**src/rtl/baud_gen_frac_if.sv**
```systemverilog
// Control/status bundle for the fractional baud-rate generator.
// The master side (UART control logic) drives the divisor and phase controls;
// the slave side (the generator) returns the tick stream and config status.
interface baud_gen_frac_if #(
  parameter int DIV_WIDTH = 16,
  parameter int FRAC_BITS = 4,
  parameter int SMP_RATE  = 16
);
  localparam int PH_W = $clog2(SMP_RATE);

  logic                 en;
  logic [DIV_WIDTH-1:0] div_int;
  logic [FRAC_BITS-1:0] div_frac;
  logic                 div_load;
  logic                 sync_clr;
  logic                 os_tick;
  logic                 bit_tick;
  logic                 mid_tick;
  logic [PH_W-1:0]      os_phase;
  logic                 cfg_pending;
  logic                 cfg_err;

  modport master (
    output en, div_int, div_frac, div_load, sync_clr,
    input  os_tick, bit_tick, mid_tick, os_phase, cfg_pending, cfg_err
  );

  modport slave (
    input  en, div_int, div_frac, div_load, sync_clr,
    output os_tick, bit_tick, mid_tick, os_phase, cfg_pending, cfg_err
  );
endinterface

```
**src/rtl/baud_gen_frac.sv**
```systemverilog
// Fractional baud-rate generator: produces an oversample tick whose average
// period is act_int + act_frac/2^FRAC_BITS clocks, plus bit and mid-bit ticks
// derived from the oversample phase. The divisor is loaded through a pending
// register and only takes effect on a period boundary or on sync_clr, so a
// period in progress is never cut short.
module baud_gen_frac #(
  parameter longint unsigned SYS_CLK   = 100000000,
  parameter longint unsigned BAUD_RATE = 9600,
  parameter int              SMP_RATE  = 16,
  parameter int              DIV_WIDTH = 16,
  parameter int              FRAC_BITS = 4
) (
  input  logic            clk,
  input  logic            rst,
  baud_gen_frac_if.slave  bus
);

  localparam int PH_W = $clog2(SMP_RATE);

  // Reset-default divisor, computed in 64-bit so SYS_CLK << FRAC_BITS cannot overflow.
  localparam longint unsigned DEF_DEN   = BAUD_RATE * longint'(SMP_RATE);
  localparam longint unsigned DEF_INT_L = SYS_CLK / DEF_DEN;
  localparam longint unsigned DEF_FIX_L = (SYS_CLK << FRAC_BITS) / DEF_DEN;
  localparam logic [DIV_WIDTH-1:0] DEF_INT  = DIV_WIDTH'(DEF_INT_L);
  localparam logic [FRAC_BITS-1:0] DEF_FRAC = FRAC_BITS'(DEF_FIX_L);

  localparam logic [PH_W-1:0] PH_LAST = PH_W'(SMP_RATE - 1);
  localparam logic [PH_W-1:0] PH_MID  = PH_W'(SMP_RATE / 2);

  // ---------------------------------------------------------------------------
  // State
  // ---------------------------------------------------------------------------
  logic [DIV_WIDTH-1:0] cnt_reg,       cnt_next;
  logic [FRAC_BITS-1:0] acc_reg,       acc_next;
  logic                 ext_reg,       ext_next;
  logic [PH_W-1:0]      phase_reg,     phase_next;
  logic                 os_tick_reg,   os_tick_next;
  logic                 bit_tick_reg,  bit_tick_next;
  logic                 mid_tick_reg,  mid_tick_next;

  logic [DIV_WIDTH-1:0] act_int_reg,   act_int_next;
  logic [FRAC_BITS-1:0] act_frac_reg,  act_frac_next;
  logic [DIV_WIDTH-1:0] pend_int_reg,  pend_int_next;
  logic [FRAC_BITS-1:0] pend_frac_reg, pend_frac_next;
  logic                 pend_reg,      pend_next;
  logic                 err_reg,       err_next;

  // ---------------------------------------------------------------------------
  // Shared decode
  // ---------------------------------------------------------------------------
  logic                 load_ok;
  logic [DIV_WIDTH:0]   period_m1;
  logic                 at_end;
  logic                 wrap;
  logic [FRAC_BITS:0]   acc_sum;
  logic [PH_W-1:0]      phase_inc;

  // A load is only accepted when the divisor is at least 2 clocks.
  assign load_ok = bus.div_load && (bus.div_int >= DIV_WIDTH'(2));

  // Current period is act_int plus the fractional carry stored for it; one
  // extra bit so act_int = 2^DIV_WIDTH-1 with a carry still compares correctly.
  assign period_m1 = {1'b0, act_int_reg} + {{DIV_WIDTH{1'b0}}, ext_reg}
                   - (DIV_WIDTH + 1)'(1);
  assign at_end    = ({1'b0, cnt_reg} == period_m1);

  // sync_clr outranks counting, and nothing advances while en is low.
  assign wrap      = bus.en && !bus.sync_clr && at_end;

  // The carry out of this sum lengthens the next period by one clock.
  assign acc_sum   = {1'b0, acc_reg} + {1'b0, act_frac_reg};
  assign phase_inc = phase_reg + PH_W'(1);

  // ---------------------------------------------------------------------------
  // Period counter, fractional accumulator, oversample phase and tick pulses
  // ---------------------------------------------------------------------------
  // Next-state for the tick datapath; ticks default low so they are single-cycle.
  always_comb begin
    cnt_next      = cnt_reg;
    acc_next      = acc_reg;
    ext_next      = ext_reg;
    phase_next    = phase_reg;
    os_tick_next  = 1'b0;
    bit_tick_next = 1'b0;
    mid_tick_next = 1'b0;

    if (bus.sync_clr) begin
      cnt_next   = '0;
      acc_next   = '0;
      ext_next   = 1'b0;
      phase_next = '0;
    end else if (bus.en) begin
      if (at_end) begin
        cnt_next              = '0;
        {ext_next, acc_next}  = acc_sum;
        phase_next            = phase_inc;
        os_tick_next          = 1'b1;
        bit_tick_next         = (phase_reg == PH_LAST);
        mid_tick_next         = (phase_inc == PH_MID);
      end else begin
        cnt_next = cnt_reg + DIV_WIDTH'(1);
      end
    end
  end

  // Register the tick datapath.
  always_ff @(posedge clk) begin
    if (rst) begin
      cnt_reg      <= '0;
      acc_reg      <= '0;
      ext_reg      <= 1'b0;
      phase_reg    <= '0;
      os_tick_reg  <= 1'b0;
      bit_tick_reg <= 1'b0;
      mid_tick_reg <= 1'b0;
    end else begin
      cnt_reg      <= cnt_next;
      acc_reg      <= acc_next;
      ext_reg      <= ext_next;
      phase_reg    <= phase_next;
      os_tick_reg  <= os_tick_next;
      bit_tick_reg <= bit_tick_next;
      mid_tick_reg <= mid_tick_next;
    end
  end

  // ---------------------------------------------------------------------------
  // Divisor configuration: pending capture and deferred apply
  // ---------------------------------------------------------------------------
  // Next-state for the divisor registers. On sync_clr a divisor presented the
  // same cycle wins over an older pending one; on a wrap the pending divisor is
  // applied first and a load in that same cycle becomes the new pending value.
  always_comb begin
    act_int_next   = act_int_reg;
    act_frac_next  = act_frac_reg;
    pend_int_next  = pend_int_reg;
    pend_frac_next = pend_frac_reg;
    pend_next      = pend_reg;
    err_next       = err_reg;

    if (bus.sync_clr) begin
      if (load_ok) begin
        act_int_next  = bus.div_int;
        act_frac_next = bus.div_frac;
      end else if (pend_reg) begin
        act_int_next  = pend_int_reg;
        act_frac_next = pend_frac_reg;
      end
      pend_next = 1'b0;
    end else begin
      if (wrap && pend_reg) begin
        act_int_next  = pend_int_reg;
        act_frac_next = pend_frac_reg;
        pend_next     = 1'b0;
      end
      if (load_ok) begin
        pend_int_next  = bus.div_int;
        pend_frac_next = bus.div_frac;
        pend_next      = 1'b1;
      end
    end

    // Status reflects the most recent load attempt, good or bad.
    if (bus.div_load) begin
      err_next = !load_ok;
    end
  end

  // Register the divisor configuration.
  always_ff @(posedge clk) begin
    if (rst) begin
      act_int_reg   <= DEF_INT;
      act_frac_reg  <= DEF_FRAC;
      pend_int_reg  <= DEF_INT;
      pend_frac_reg <= DEF_FRAC;
      pend_reg      <= 1'b0;
      err_reg       <= 1'b0;
    end else begin
      act_int_reg   <= act_int_next;
      act_frac_reg  <= act_frac_next;
      pend_int_reg  <= pend_int_next;
      pend_frac_reg <= pend_frac_next;
      pend_reg      <= pend_next;
      err_reg       <= err_next;
    end
  end

  // ---------------------------------------------------------------------------
  // Outputs are driven straight from registers
  // ---------------------------------------------------------------------------
  assign bus.os_tick     = os_tick_reg;
  assign bus.bit_tick    = bit_tick_reg;
  assign bus.mid_tick    = mid_tick_reg;
  assign bus.os_phase    = phase_reg;
  assign bus.cfg_pending = pend_reg;
  assign bus.cfg_err     = err_reg;

endmodule

```
**src/flat_wrapper.sv**
```systemverilog
// flat-port wrapper written by rule: the top's interface ports become plain ports
module baud_gen_frac_flat 
#(
  parameter longint unsigned SYS_CLK   = 100000000,
  parameter longint unsigned BAUD_RATE = 9600,
  parameter int              SMP_RATE  = 16,
  parameter int              DIV_WIDTH = 16,
  parameter int              FRAC_BITS = 4
)
  (clk, rst, bus_en, bus_div_int, bus_div_frac, bus_div_load, bus_sync_clr, bus_os_tick, bus_bit_tick, bus_mid_tick, bus_os_phase, bus_cfg_pending, bus_cfg_err);
  baud_gen_frac_if #(.DIV_WIDTH(DIV_WIDTH), .FRAC_BITS(FRAC_BITS), .SMP_RATE(SMP_RATE)) bus_i ();
  input  logic clk;
  input  logic rst;
  input wire logic [$bits(bus_i.en)-1:0] bus_en;
  input wire logic [$bits(bus_i.div_int)-1:0] bus_div_int;
  input wire logic [$bits(bus_i.div_frac)-1:0] bus_div_frac;
  input wire logic [$bits(bus_i.div_load)-1:0] bus_div_load;
  input wire logic [$bits(bus_i.sync_clr)-1:0] bus_sync_clr;
  output wire logic [$bits(bus_i.os_tick)-1:0] bus_os_tick;
  output wire logic [$bits(bus_i.bit_tick)-1:0] bus_bit_tick;
  output wire logic [$bits(bus_i.mid_tick)-1:0] bus_mid_tick;
  output wire logic [$bits(bus_i.os_phase)-1:0] bus_os_phase;
  output wire logic [$bits(bus_i.cfg_pending)-1:0] bus_cfg_pending;
  output wire logic [$bits(bus_i.cfg_err)-1:0] bus_cfg_err;
  assign bus_i.en = bus_en;
  assign bus_i.div_int = bus_div_int;
  assign bus_i.div_frac = bus_div_frac;
  assign bus_i.div_load = bus_div_load;
  assign bus_i.sync_clr = bus_sync_clr;
  assign bus_os_tick = bus_i.os_tick;
  assign bus_bit_tick = bus_i.bit_tick;
  assign bus_mid_tick = bus_i.mid_tick;
  assign bus_os_phase = bus_i.os_phase;
  assign bus_cfg_pending = bus_i.cfg_pending;
  assign bus_cfg_err = bus_i.cfg_err;
  baud_gen_frac #(.SYS_CLK(SYS_CLK), .BAUD_RATE(BAUD_RATE), .SMP_RATE(SMP_RATE), .DIV_WIDTH(DIV_WIDTH), .FRAC_BITS(FRAC_BITS)) u_core (.clk(clk), .rst(rst), .bus(bus_i));
endmodule
```
**config.mk**
```make
export PLATFORM = asap7
export DESIGN_NAME = baud_gen_frac_flat
export DESIGN_NICKNAME = d
export VERILOG_FILES = /design/src/rtl/baud_gen_frac_if.sv /design/src/rtl/baud_gen_frac.sv /design/src/flat_wrapper.sv
export SDC_FILE = /design/constraint.sdc
export NUM_CORES = 1
export LEC_CHECK = 0
export BUFFER_PORTS_ARGS = -buffer_cell BUFx2_ASAP7_75t_R
export CAP_MARGIN = 10
export CORE_MARGIN = 3
export CORE_UTILIZATION = 60
export CORNER = BC
export CTS_BUF_LIST = BUFx16f_ASAP7_75t_R
export CTS_CLUSTER_DIAMETER = 20
export DETAILED_ROUTE_END_ITERATION = 10
export PLACE_DENSITY = 0.81
export SETUP_SLACK_MARGIN = 10.0
export SYNTH_ARGS = -nofsm -noshare
export SYNTH_HDL_FRONTEND = slang
export SYNTH_SLANG_ARGS = --single-unit
```
**constraint.sdc**
```tcl
# times in ps, capacitances in fF
create_clock -name clk -period 360 [get_ports clk]
set_input_delay 18 -clock clk [delete_from_list [all_inputs] [get_ports clk]]
set_output_delay 18 -clock clk [all_outputs]
set_load 1 [all_outputs]
```
==> flow_summary.ini, run 1 <==
[cells_and_area]
num_antenna_cells = 0
num-fill-cells = 451
nNetsFinal = 486
final_cell_mix = 70 x DFFHQNx1, 52 x OA211x2, 50 x NAND2x1
final_util_pct = 69.3
final_common_cell = DFFHQNx1
fin_cells = 533
drive_gt1_share_pct = 36.9
area_growth_pct = 9.69

[yosys]
yosys_most_used_dff = DFFHQNx1
synth.distinct_cells = 37
synth.avg_cell_area_um2 = 0.132
synth_fp_nets = 472
synth_top_cell_area_share_pct = 34.8
async_flop_share_pct = 0
synth_comb_area_leader = simple AND/OR/NAND/NOR gates
postSynthCellCount = 444
seq_area_frac_synth_pct = 34.8
synth_top_cell_by_area = DFFHQNx1
synth-compound-area-share_pct = 20.9
ys.warnings.count = 1
synth-seq-cells = 70
synth_area_um2 = 58.7
synthSimpleGateAreaFrac_pct = 27.9
synth.area.top_cells = DFFHQNx1 35%, OA211x2 10%, NAND2x1 7.5%
synth-xor-area-share_pct = 7.98
synthAdderAreaFrac_pct = 1.04

[floorplanning]
top_level_ports = 34
rows = 35
die_height_um = 15.9
die_w_um = 15.9
initial_core_util_pct = 63.2
core_um2 = 92.9
dieArea_um2 = 252

[setup_path]
worstPathArrival_ps = 359
end_kind = flop
cp_max_fo = 43
path_class = flop to flop
rrSetupSlack_ps = 33
cp.required_ps = 392
startpoint_type = flop

[routing]
m2Wirelength_um = 407
vias = 3902
ant_nets = 0
wl_mm = 1.04
wl_per_cell_um = 1.94
wl_m3_um = 483
drt_first_iter_violations = 137
drc = 0
wl_m4_um = 113
dr.pass1.iters = 4
viasPerCell = 7.32

[timing]
clock.fmax_ghz = 3.06
finalMaxSlewViolations = 0
post-route-period-util_pct = 90.7
skew_ps = 2.70
tightestPinTransition_ps = 143
rsz0062_at_grt = no
finalSetupTns_ps = 0
slew_headroom_pct = 55.4
period_needed_ps = 327
hold_ws_ps = 2.01
finalHoldViolCount = 0
setup_violations = 0

[status]
outcome = completed

[power_and_ir_drop]
power_density_nw_per_um2 = 12900
ir_drop_mv = 4.63
p_leak_uw = 0.0422
power_uw = 831

[clock_tree]
cts_max_level = 3
clkTransAtPathRegs_ps = 9
cts_tree = done
cts_num_sinks = 70
clk_latency_ps = 37
cts_setup_buffers = 0
cts_buffers = 9
clockBufferDepth = 2
postCtsResizedCells = 0
cts_root_buf = BUFx16f
ctsHoldBuffers = 0

[grt]
grt_usage_pct = 5.01
grt_pass1_vias = 3508
grt_max_degree = 47
grt_pass1_wl_mm = 1.67
grt.overflow.total = 0

[placed_design]
gp_congestion = 0.562
dp_hpwl_um = 743
io_buffers = 33
dpl.cell_count = 517

[run]
max_cap_violations = 0

[min_path]
hp-class = input pin to flop
[final timing paths]
kind	from	end	cells after the start
worst max register to register	u_core.act_int_reg[0]$_SDFFE_PP1P_	u_core.act_int_reg[11]$_SDFFE_PP0P_	8
worst max-delay path	u_core.act_int_reg[0]$_SDFFE_PP1P_	u_core.act_int_reg[11]$_SDFFE_PP0P_	8
worst min register to register	u_core.bus.os_phase[3]$_SDFFE_PP0P_	u_core.bus.mid_tick$_SDFF_PP0_	1
worst min-delay path	bus_div_frac[0]	u_core.pend_frac_reg[0]$_SDFFE_PP0P_	2
[worst max-delay path, cell delays in order (launching register included)]
cell and delay [ps]:
DFFHQNx1 52, AND4x2 53, AND3x2 34, XNOR2x1 19, AND5x2 28, AND4x1 25, BUFx6f 22, OAI21x1 38
AO21x2 31
[cell usage after synthesis, types with 2 or more instances]
library cell	count
BUFx6f	6
NAND3x1	4
XNOR2x2	9
AO21x1	17
AOI21x1	2
BUFx4f	2
AOI211x1	3
XNOR2x1	2
BUFx3	2
NOR3x1	2
DFFHQNx1	70
BUFx2	23
NAND2x1	50
FAx1	3
INVx1	31
AND3x1	35
AO21x2	10
NOR2x1	31
OA21x2	2
OR4x1	4
AND5x1	3
OA211x2	52
AND3x2	2
OR3x1	16
AO31x2	5
AND2x2	8
AND4x1	5
OR2x2	9
OAI21x1	9
OR5x1	3
XOR2x2	18
[per-layer routing]
layer,track usage [%],share of wire [%],vias to the layer above
M6,0,0,0
M2,10.8,39,2114
M7,0,0,-
M5,1.56,2.9,0
M3,9.41,47,197
M4,2.65,11,34
M1,-,-,1557
[metrics by stage]
step                setup slack (ps)  area [µm²]
floorplan                       87.7        58.7
global placement                46.2        60.5
detailed placement              41.3        60.5
CTS                             41.7        64.4
global route                    23.1        64.4
finish                          33.3        64.4
[area by class of cell]
cell class	instances	area, µm²	share of cell area (%)
Tap cell	70	2.04	3.17
Timing Repair Buffer	36	2.73	4.24
Sequential cell	70	20.4	31.7
Inverter	31	1.36	2.11
Clock inverter	5	0.350	0.544
Clock buffer	11	3.53	5.48
Multi-Input combinational cell	310	33.9	52.7
[cells by family after synthesis]
group,Yosys count
fa+ha+maj,3
buf+inv,64
simple gates,175
xor+xnor,29
compound gates,103
flops,70
[report_power, final]
| part | switching, µW | internal (µW) | leakage [µW] |
|---|---|---|---|
| logic | 41.5 | 43.0 | 0.0273 |
| registers | 12.3 | 309 | 0.0111 |
| clock network | 143 | 282 | 0.00382 |
| total | 196 | 634 | 0.0422 |
Power figures use the tool's default switching activity.
==> inputs of run 2 (changes only) <==
--- a/config.mk
+++ b/config.mk
@@ -5,15 +5,17 @@
 export SDC_FILE = /design/constraint.sdc
 export NUM_CORES = 1
 export LEC_CHECK = 0
+export ABC_AREA = 1
 export BUFFER_PORTS_ARGS = -buffer_cell BUFx2_ASAP7_75t_R
 export CAP_MARGIN = 10
 export CORE_MARGIN = 3
-export CORE_UTILIZATION = 60
+export CORE_UTILIZATION = 61
 export CORNER = BC
 export CTS_BUF_LIST = BUFx16f_ASAP7_75t_R
 export CTS_CLUSTER_DIAMETER = 20
 export DETAILED_ROUTE_END_ITERATION = 10
-export PLACE_DENSITY = 0.81
+export PLACE_DENSITY = 0.82
+export REMOVE_ABC_BUFFERS = 1
 export SETUP_SLACK_MARGIN = 10.0
 export SYNTH_ARGS = -nofsm -noshare
 export SYNTH_HDL_FRONTEND = slang
==> run 2 against run 1 <==
  * Register-to-register slack gained 18 ps
  * Clock skew grew 0.29 ps
  * Cell count grew 20%
  * Via count grew 10%
  * Maximum frequency grew 5.8%
  * Worst setup slack gained 18 ps
  * Total power shrank 3.9%
  * Global-route usage grew 0.42 points
  * Sequential power shrank 2%
  * Cell area grew 11%
  * Critical path type unchanged
  * Largest power group unchanged
  * Highest routed layer unchanged
==> flow_summary.ini, run 2 <==
[yosys]
synth_top_cell_area_share_pct = 31.5
synth-seq-cells = 70
yosys_most_used_dff = DFFHQNx1
ys.warnings.count = 1
async_flop_share_pct = 0
synth_top_cells_by_count = 83 x INVx1, 70 x DFFHQNx1, 58 x NAND2x1, 44 x AO21x1, 38 x AOI21x1
synth.area.top_cells = DFFHQNx1 32%, NAND2x1 7.8%, AOI21x1 6.8%
postSynthCellCount = 526
synth.distinct_cells = 33
synth_top_cell_by_area = DFFHQNx1
synth.avg_cell_area_um2 = 0.123
synth_most_common_cell = INVx1
synth_area_um2 = 64.8
seq_area_frac_synth_pct = 31.5

[routing]
drc = 0
viasPerCell = 6.71
dr.pass1.iters = 3
vias = 4297
wl_mm = 1.17
wl_per_cell_um = 1.83
ant_nets = 0
drt_first_iter_violations = 85

[timing]
skew_ps = 2.98
period_needed_ps = 309
finalHoldViolCount = 0
finalMaxSlewViolations = 0
slew_headroom_pct = 58.3
post-route-period-util_pct = 85.8
clock.fmax_ghz = 3.24
hold_ws_ps = 2.99
rsz0062_at_grt = no
finalSetupTns_ps = 0
tightestPinTransition_ps = 133
setup_violations = 0

[power_and_ir_drop]
ir_drop_mv = 4.71
power_density_nw_per_um2 = 11100
p_leak_uw = 0.0436

[clock_tree]
cts_num_sinks = 70
cts_max_level = 3
clkTransAtPathRegs_ps = 9
cts_root_buf = BUFx16f
clk_latency_ps = 37
cts_tree = done
clockBufferDepth = 2
cts_setup_buffers = 0
cts_buffers = 9

[setup_path]
path_class = flop to flop
rr_startpoint = u_core.act_int_reg[3]$_SDFFE_PP1P_
crit_start = u_core.act_int_reg[3]$_SDFFE_PP1P_
cp_max_fo = 20
worstPathArrival_ps = 338
startpoint_type = flop
cp.required_ps = 390
end_kind = flop

[placed_design]
dpl.cell_count = 616
io_buffers = 33
gp_congestion = 0.562
dp_hpwl_um = 895

[cells_and_area]
drive_gt1_share_pct = 24.4
final_util_pct = 70.0
area_growth_pct = 10.7
num_antenna_cells = 0
nNetsFinal = 589
num-fill-cells = 537
final_common_cell = INVx1
final_cell_mix = 85 x INVx1, 70 x DFFHQNx1, 58 x NAND2x1
fin_cells = 640

[floorplanning]
rows = 37
die_height_um = 16.3
die_w_um = 16.3
top_level_ports = 34
core_um2 = 102
dieArea_um2 = 266
initial_core_util_pct = 63.2

[grt]
grt_pass1_wl_mm = 1.92
grt.overflow.total = 0
grt_usage_pct = 5.43
grt_max_degree = 35
grt_pass1_vias = 4020

[status]
outcome = completed

[min_path]
hp-class = input pin to flop
hp-start = bus_div_load

[run]
max_cap_violations = 0
[run 2: metal layers]
metal	vias to the layer above	routed length, µm	GRT usage, %
M2	2320	435	11.6
M5	0	36	1.66
M3	188	575	10.5
M7	-	0	0
M6	0	0	0
M1	1756	-	-
M4	33	121	2.62
[run 2: report_power, final]
group	total [µW]	leakage, µW	switching, µW	internal (µW)
combinational	115	0.0292	66.8	47.9
sequential	316	0.0112	7.39	308
clock	368	0.00318	135	233
total	799	0.0436	209	589
[run 2: cell families (layout without fill, tap and decap cells)]
logic type | after synthesis | in the layout | share of synthesized area (%)
AND/OR/NAND/NOR | 169 | 169 | 26.5
AO/OA/AOI/OAI | 144 | 144 | 24.1
buffers and inverters | 108 | 148 | 9.00
flip-flops | 70 | 70 | 31.5
XOR/XNOR | 32 | 32 | 7.95
adder cells (fa/ha/maj) | 3 | 3 | 0.946
[run 2: path summary, 6_finish.rpt]
| kind | end | slack (ps) | cells after the start |
|---|---|---|---|
| max | u_core.act_int_reg[13]$_SDFFE_PP0P_ | 51 | 13 |
| min | u_core.bus.cfg_err$_SDFFE_PP0P_ | 3 | 2 |
| max reg2reg | u_core.act_int_reg[13]$_SDFFE_PP0P_ | 51 | 13 |
| min reg2reg | u_core.acc_reg[2]$_SDFFE_PP0P_ | 35 | 1 |
[run 2: what timing repair did]
item                                   in CTS  in global routing
gates resized for setup                     0                  0
hold buffers                                8                  0
endpoints found under the hold margin       8                  0
[run 2: cell type report]
type | count | area (µm²) | area share (%)
multi-input combinational | 348 | 38.5 | 53.7
sequential | 70 | 20.4 | 28.5
timing repair buffer | 49 | 3.69 | 5.14
inverter | 83 | 3.63 | 5.06
clock buffer | 9 | 2.89 | 4.03
tap | 74 | 2.16 | 3.01
clock inverter | 7 | 0.423 | 0.590
[run 2: per-stage QoR]
stage          cell area [µm²]  worst slack, ps  power [µW]
2_1_floorplan             62.6             6.24         411
3_3_place_gp              67.8             55.4         435
3_5_place_dp              67.8             50.4         436
4_1_cts                   71.7             52.8         800
5_1_grt                   71.7             38.7         815
6_report                  71.7             51.1         799
[run 2: worst max-delay path, stage by stage, from the launching register on]
cell and delay (ps):
DFFHQNx1 53, NAND2x2 22, NOR2x2 17, NAND2x2 20
NOR2x1 12, XOR2x2 28, NOR2x1 9, NAND2x1 9
NOR2x1 18, NAND2x2 34, AOI21x1 11, BUFx3 32
NAND2x1 18, AOI21x1 8
==> inputs of run 3 (changes only) <==
--- a/config.mk
+++ b/config.mk
@@ -8,7 +8,6 @@
 export ABC_AREA = 1
 export BUFFER_PORTS_ARGS = -buffer_cell BUFx2_ASAP7_75t_R
 export CAP_MARGIN = 10
-export CORE_MARGIN = 3
 export CORE_UTILIZATION = 61
 export CORNER = BC
 export CTS_BUF_LIST = BUFx16f_ASAP7_75t_R
==> run 3 against run 2 <==
  * Clock skew increased by 0.92 ps
  * Critical path type unchanged
  * Via count decreased by 1.7%
  * Worst hold slack got worse by 2.1 ps
  * Sequential power about the same
  * Largest power group unchanged
  * Global-route usage increased by 3.8 points
  * Combinational power about the same
  * Utilization increased by 0.057 points
==> flow_summary.ini, run 3 (synthesis gave the netlist of run 2 again) <==
[setup_path]
crit_path_max_incr_delay_ps = 47
cp_top_family = simple AND/OR/NAND/NOR gates
cp_num_cells = 13
rr_worst_depth = 13
startpoint_type = flop
cp.required_ps = 390
worstPathCellList = NAND2x2 > NOR2x2 > NAND2x2 > NOR2x1 > XOR2x2 > NOR2x1 > NAND2x1 > NOR2x1 > NAND2x2 > AOI21x1 > BUFx3 > NAND2x1 > AOI21x1
cp_max_fo = 20
end_kind = flop
worstPathArrival_ps = 344
path_buf_inv = 1
slowest_stage = DFFHQNx1
path_class = flop to flop

[cells_and_area]
nNetsFinal = 586
multiInputGateArea_um2 = 38.5
drive_gt1_share_pct = 24.0
area_growth_pct = 10.8
final_common_cell = INVx1
final_cell_mix = 85 x INVx1, 70 x DFFHQNx1, 58 x NAND2x1
seq_area_um2 = 20.4
num_antenna_cells = 0
num-fill-cells = 520

[power_and_ir_drop]
intPower_uw = 612
p_leak_uw = 0.0437
p_sw_uw = 209
pwr-share-comb_pct = 13.9
pwr-share-seq_pct = 38.4
power_uw = 821
ir_drop_mv = 5.21
power_density_nw_per_um2 = 11400
clockPowerShare_pct = 47.7
p_sw_share_pct = 25.5

[timing]
rsz0062_at_grt = no
period_needed_ps = 314
post-route-period-util_pct = 87.3
clock.fmax_ghz = 3.18
finalMaxSlewViolations = 0
tightestPinTransition_ps = 128
skew_ps = 3.90
finalSetupTns_ps = 0
finalHoldViolCount = 0
slew_headroom_pct = 59.9
setup_violations = 0

[clock_tree]
cts_tree = done
cts_max_level = 3
cts_buffers = 9
cts_setup_buffers = 0
cts_root_buf = BUFx16f
clkTransAtPathRegs_ps = 8
clockBufferDepth = 2
cts_num_sinks = 70
ctsHoldBuffers = 6
clk_latency_ps = 38
postCtsResizedCells = 0

[placed_design]
gp_congestion = 0.555
io_buffers = 33
dp_hpwl_um = 803

[floorplanning]
initial_core_util_pct = 63.2
die_w_um = 12.3
top_level_ports = 34
rows = 37
die_height_um = 12.3
core_um2 = 102
dieArea_um2 = 151

[routing]
dr.pass1.iters = 4
wl_per_cell_um = 1.68
vias = 4222
viasPerCell = 6.63
wl_m4_um = 70
ant_nets = 0
wl_m3_um = 545
m2Wirelength_um = 429
wl_mm = 1.07
drc = 0
drt_first_iter_violations = 53

[grt]
grt_pass1_vias = 3999
grt_max_degree = 25
grt_pass1_wl_mm = 1.82
grt_usage_pct = 9.24
grt.overflow.total = 0

[min_path]
holdPathStages = 3
hp-class = input pin to flop

[run]
max_cap_violations = 0

[status]
outcome = completed
run 3: cell count changes in the layout (fill, tap and decap cells not counted), sizes merged:
| cell | delta |
|---|---|
| BUF | -2 |
| INV | -1 |
run 3: worst reg2reg max path, stage delays in order (launching register included):
cell      delay (ps)
DFFHQNx1          47
NAND2x2           19
NOR2x2            22
NAND2x2           26
NOR2x1            13
XOR2x2            28
NOR2x1             9
NAND2x1            9
NOR2x1            19
NAND2x2           34
AOI21x1           15
BUFx3             29
NAND2x1           27
AOI21x1            8
run 3: routing by layer:
| layer | vias to the layer above | track usage [%] | share of wire, % |
|---|---|---|---|
| M4 | 25 | 2.55 | 6.5 |
| M7 | - | 0 | 0 |
| M2 | 2291 | 20.8 | 40 |
| M3 | 155 | 19.1 | 51 |
| M5 | 0 | 2.47 | 2.3 |
| M6 | 0 | 0 | 0 |
| M1 | 1751 | - | - |
run 3: path summary, 6_finish.rpt:
check / slack (ps) / startpoint / endpoint
worst max-delay path: 46 / u_core.act_int_reg[0]$_SDFFE_PP1P_ / u_core.act_int_reg[15]$_SDFFE_PP0P_
worst min-delay path: 0.9 / bus_div_int[10] / u_core.pend_int_reg[10]$_SDFFE_PP0P_
worst max register to register: 46 / u_core.act_int_reg[0]$_SDFFE_PP1P_ / u_core.act_int_reg[15]$_SDFFE_PP0P_
worst min register to register: 36 / u_core.acc_reg[2]$_SDFFE_PP0P_ / u_core.acc_reg[2]$_SDFFE_PP0P_
run 3: area by class of cell:
| class | count | share of cell area (%) |
|---|---|---|
| clock buffers | 10 | 4.47 |
| clock inverters | 6 | 0.467 |
| inverters | 83 | 5.06 |
| multi-input cells | 348 | 53.7 |
| flip-flops and latches | 70 | 28.4 |
| well taps | 74 | 3.01 |
| repair buffers | 46 | 4.90 |
run 3: stage by stage:
stage | std cells | util, % | instance area, µm² | setup WS, ps | hold slack, ps
after global placement | 615 | 66.1 | 67.8 | 57.2 | 34.2
final | 637 | 70.0 | 71.8 | 45.9 | 0.896
after global routing | 637 | 70.0 | 71.8 | 39.8 | 0.441
after detailed placement | 615 | 66.1 | 67.8 | 49.3 | 34.4
after floorplan | 501 | - | 62.6 | 6.24 | 12.7
after CTS | 637 | 70.0 | 71.8 | 52.1 | 0.870
run 3: power by group through the flow:
| stage | Clock [µW] | Combinational, µW | Sequential [µW] |
|---|---|---|---|
| final | 391 | 114 | 316 |
| after floorplan | 0 | 89.5 | 322 |
| after global placement | 0 | 111 | 322 |
| after CTS | 392 | 115 | 316 |
| after detailed placement | 0 | 112 | 323 |
| after global routing | 401 | 120 | 316 |
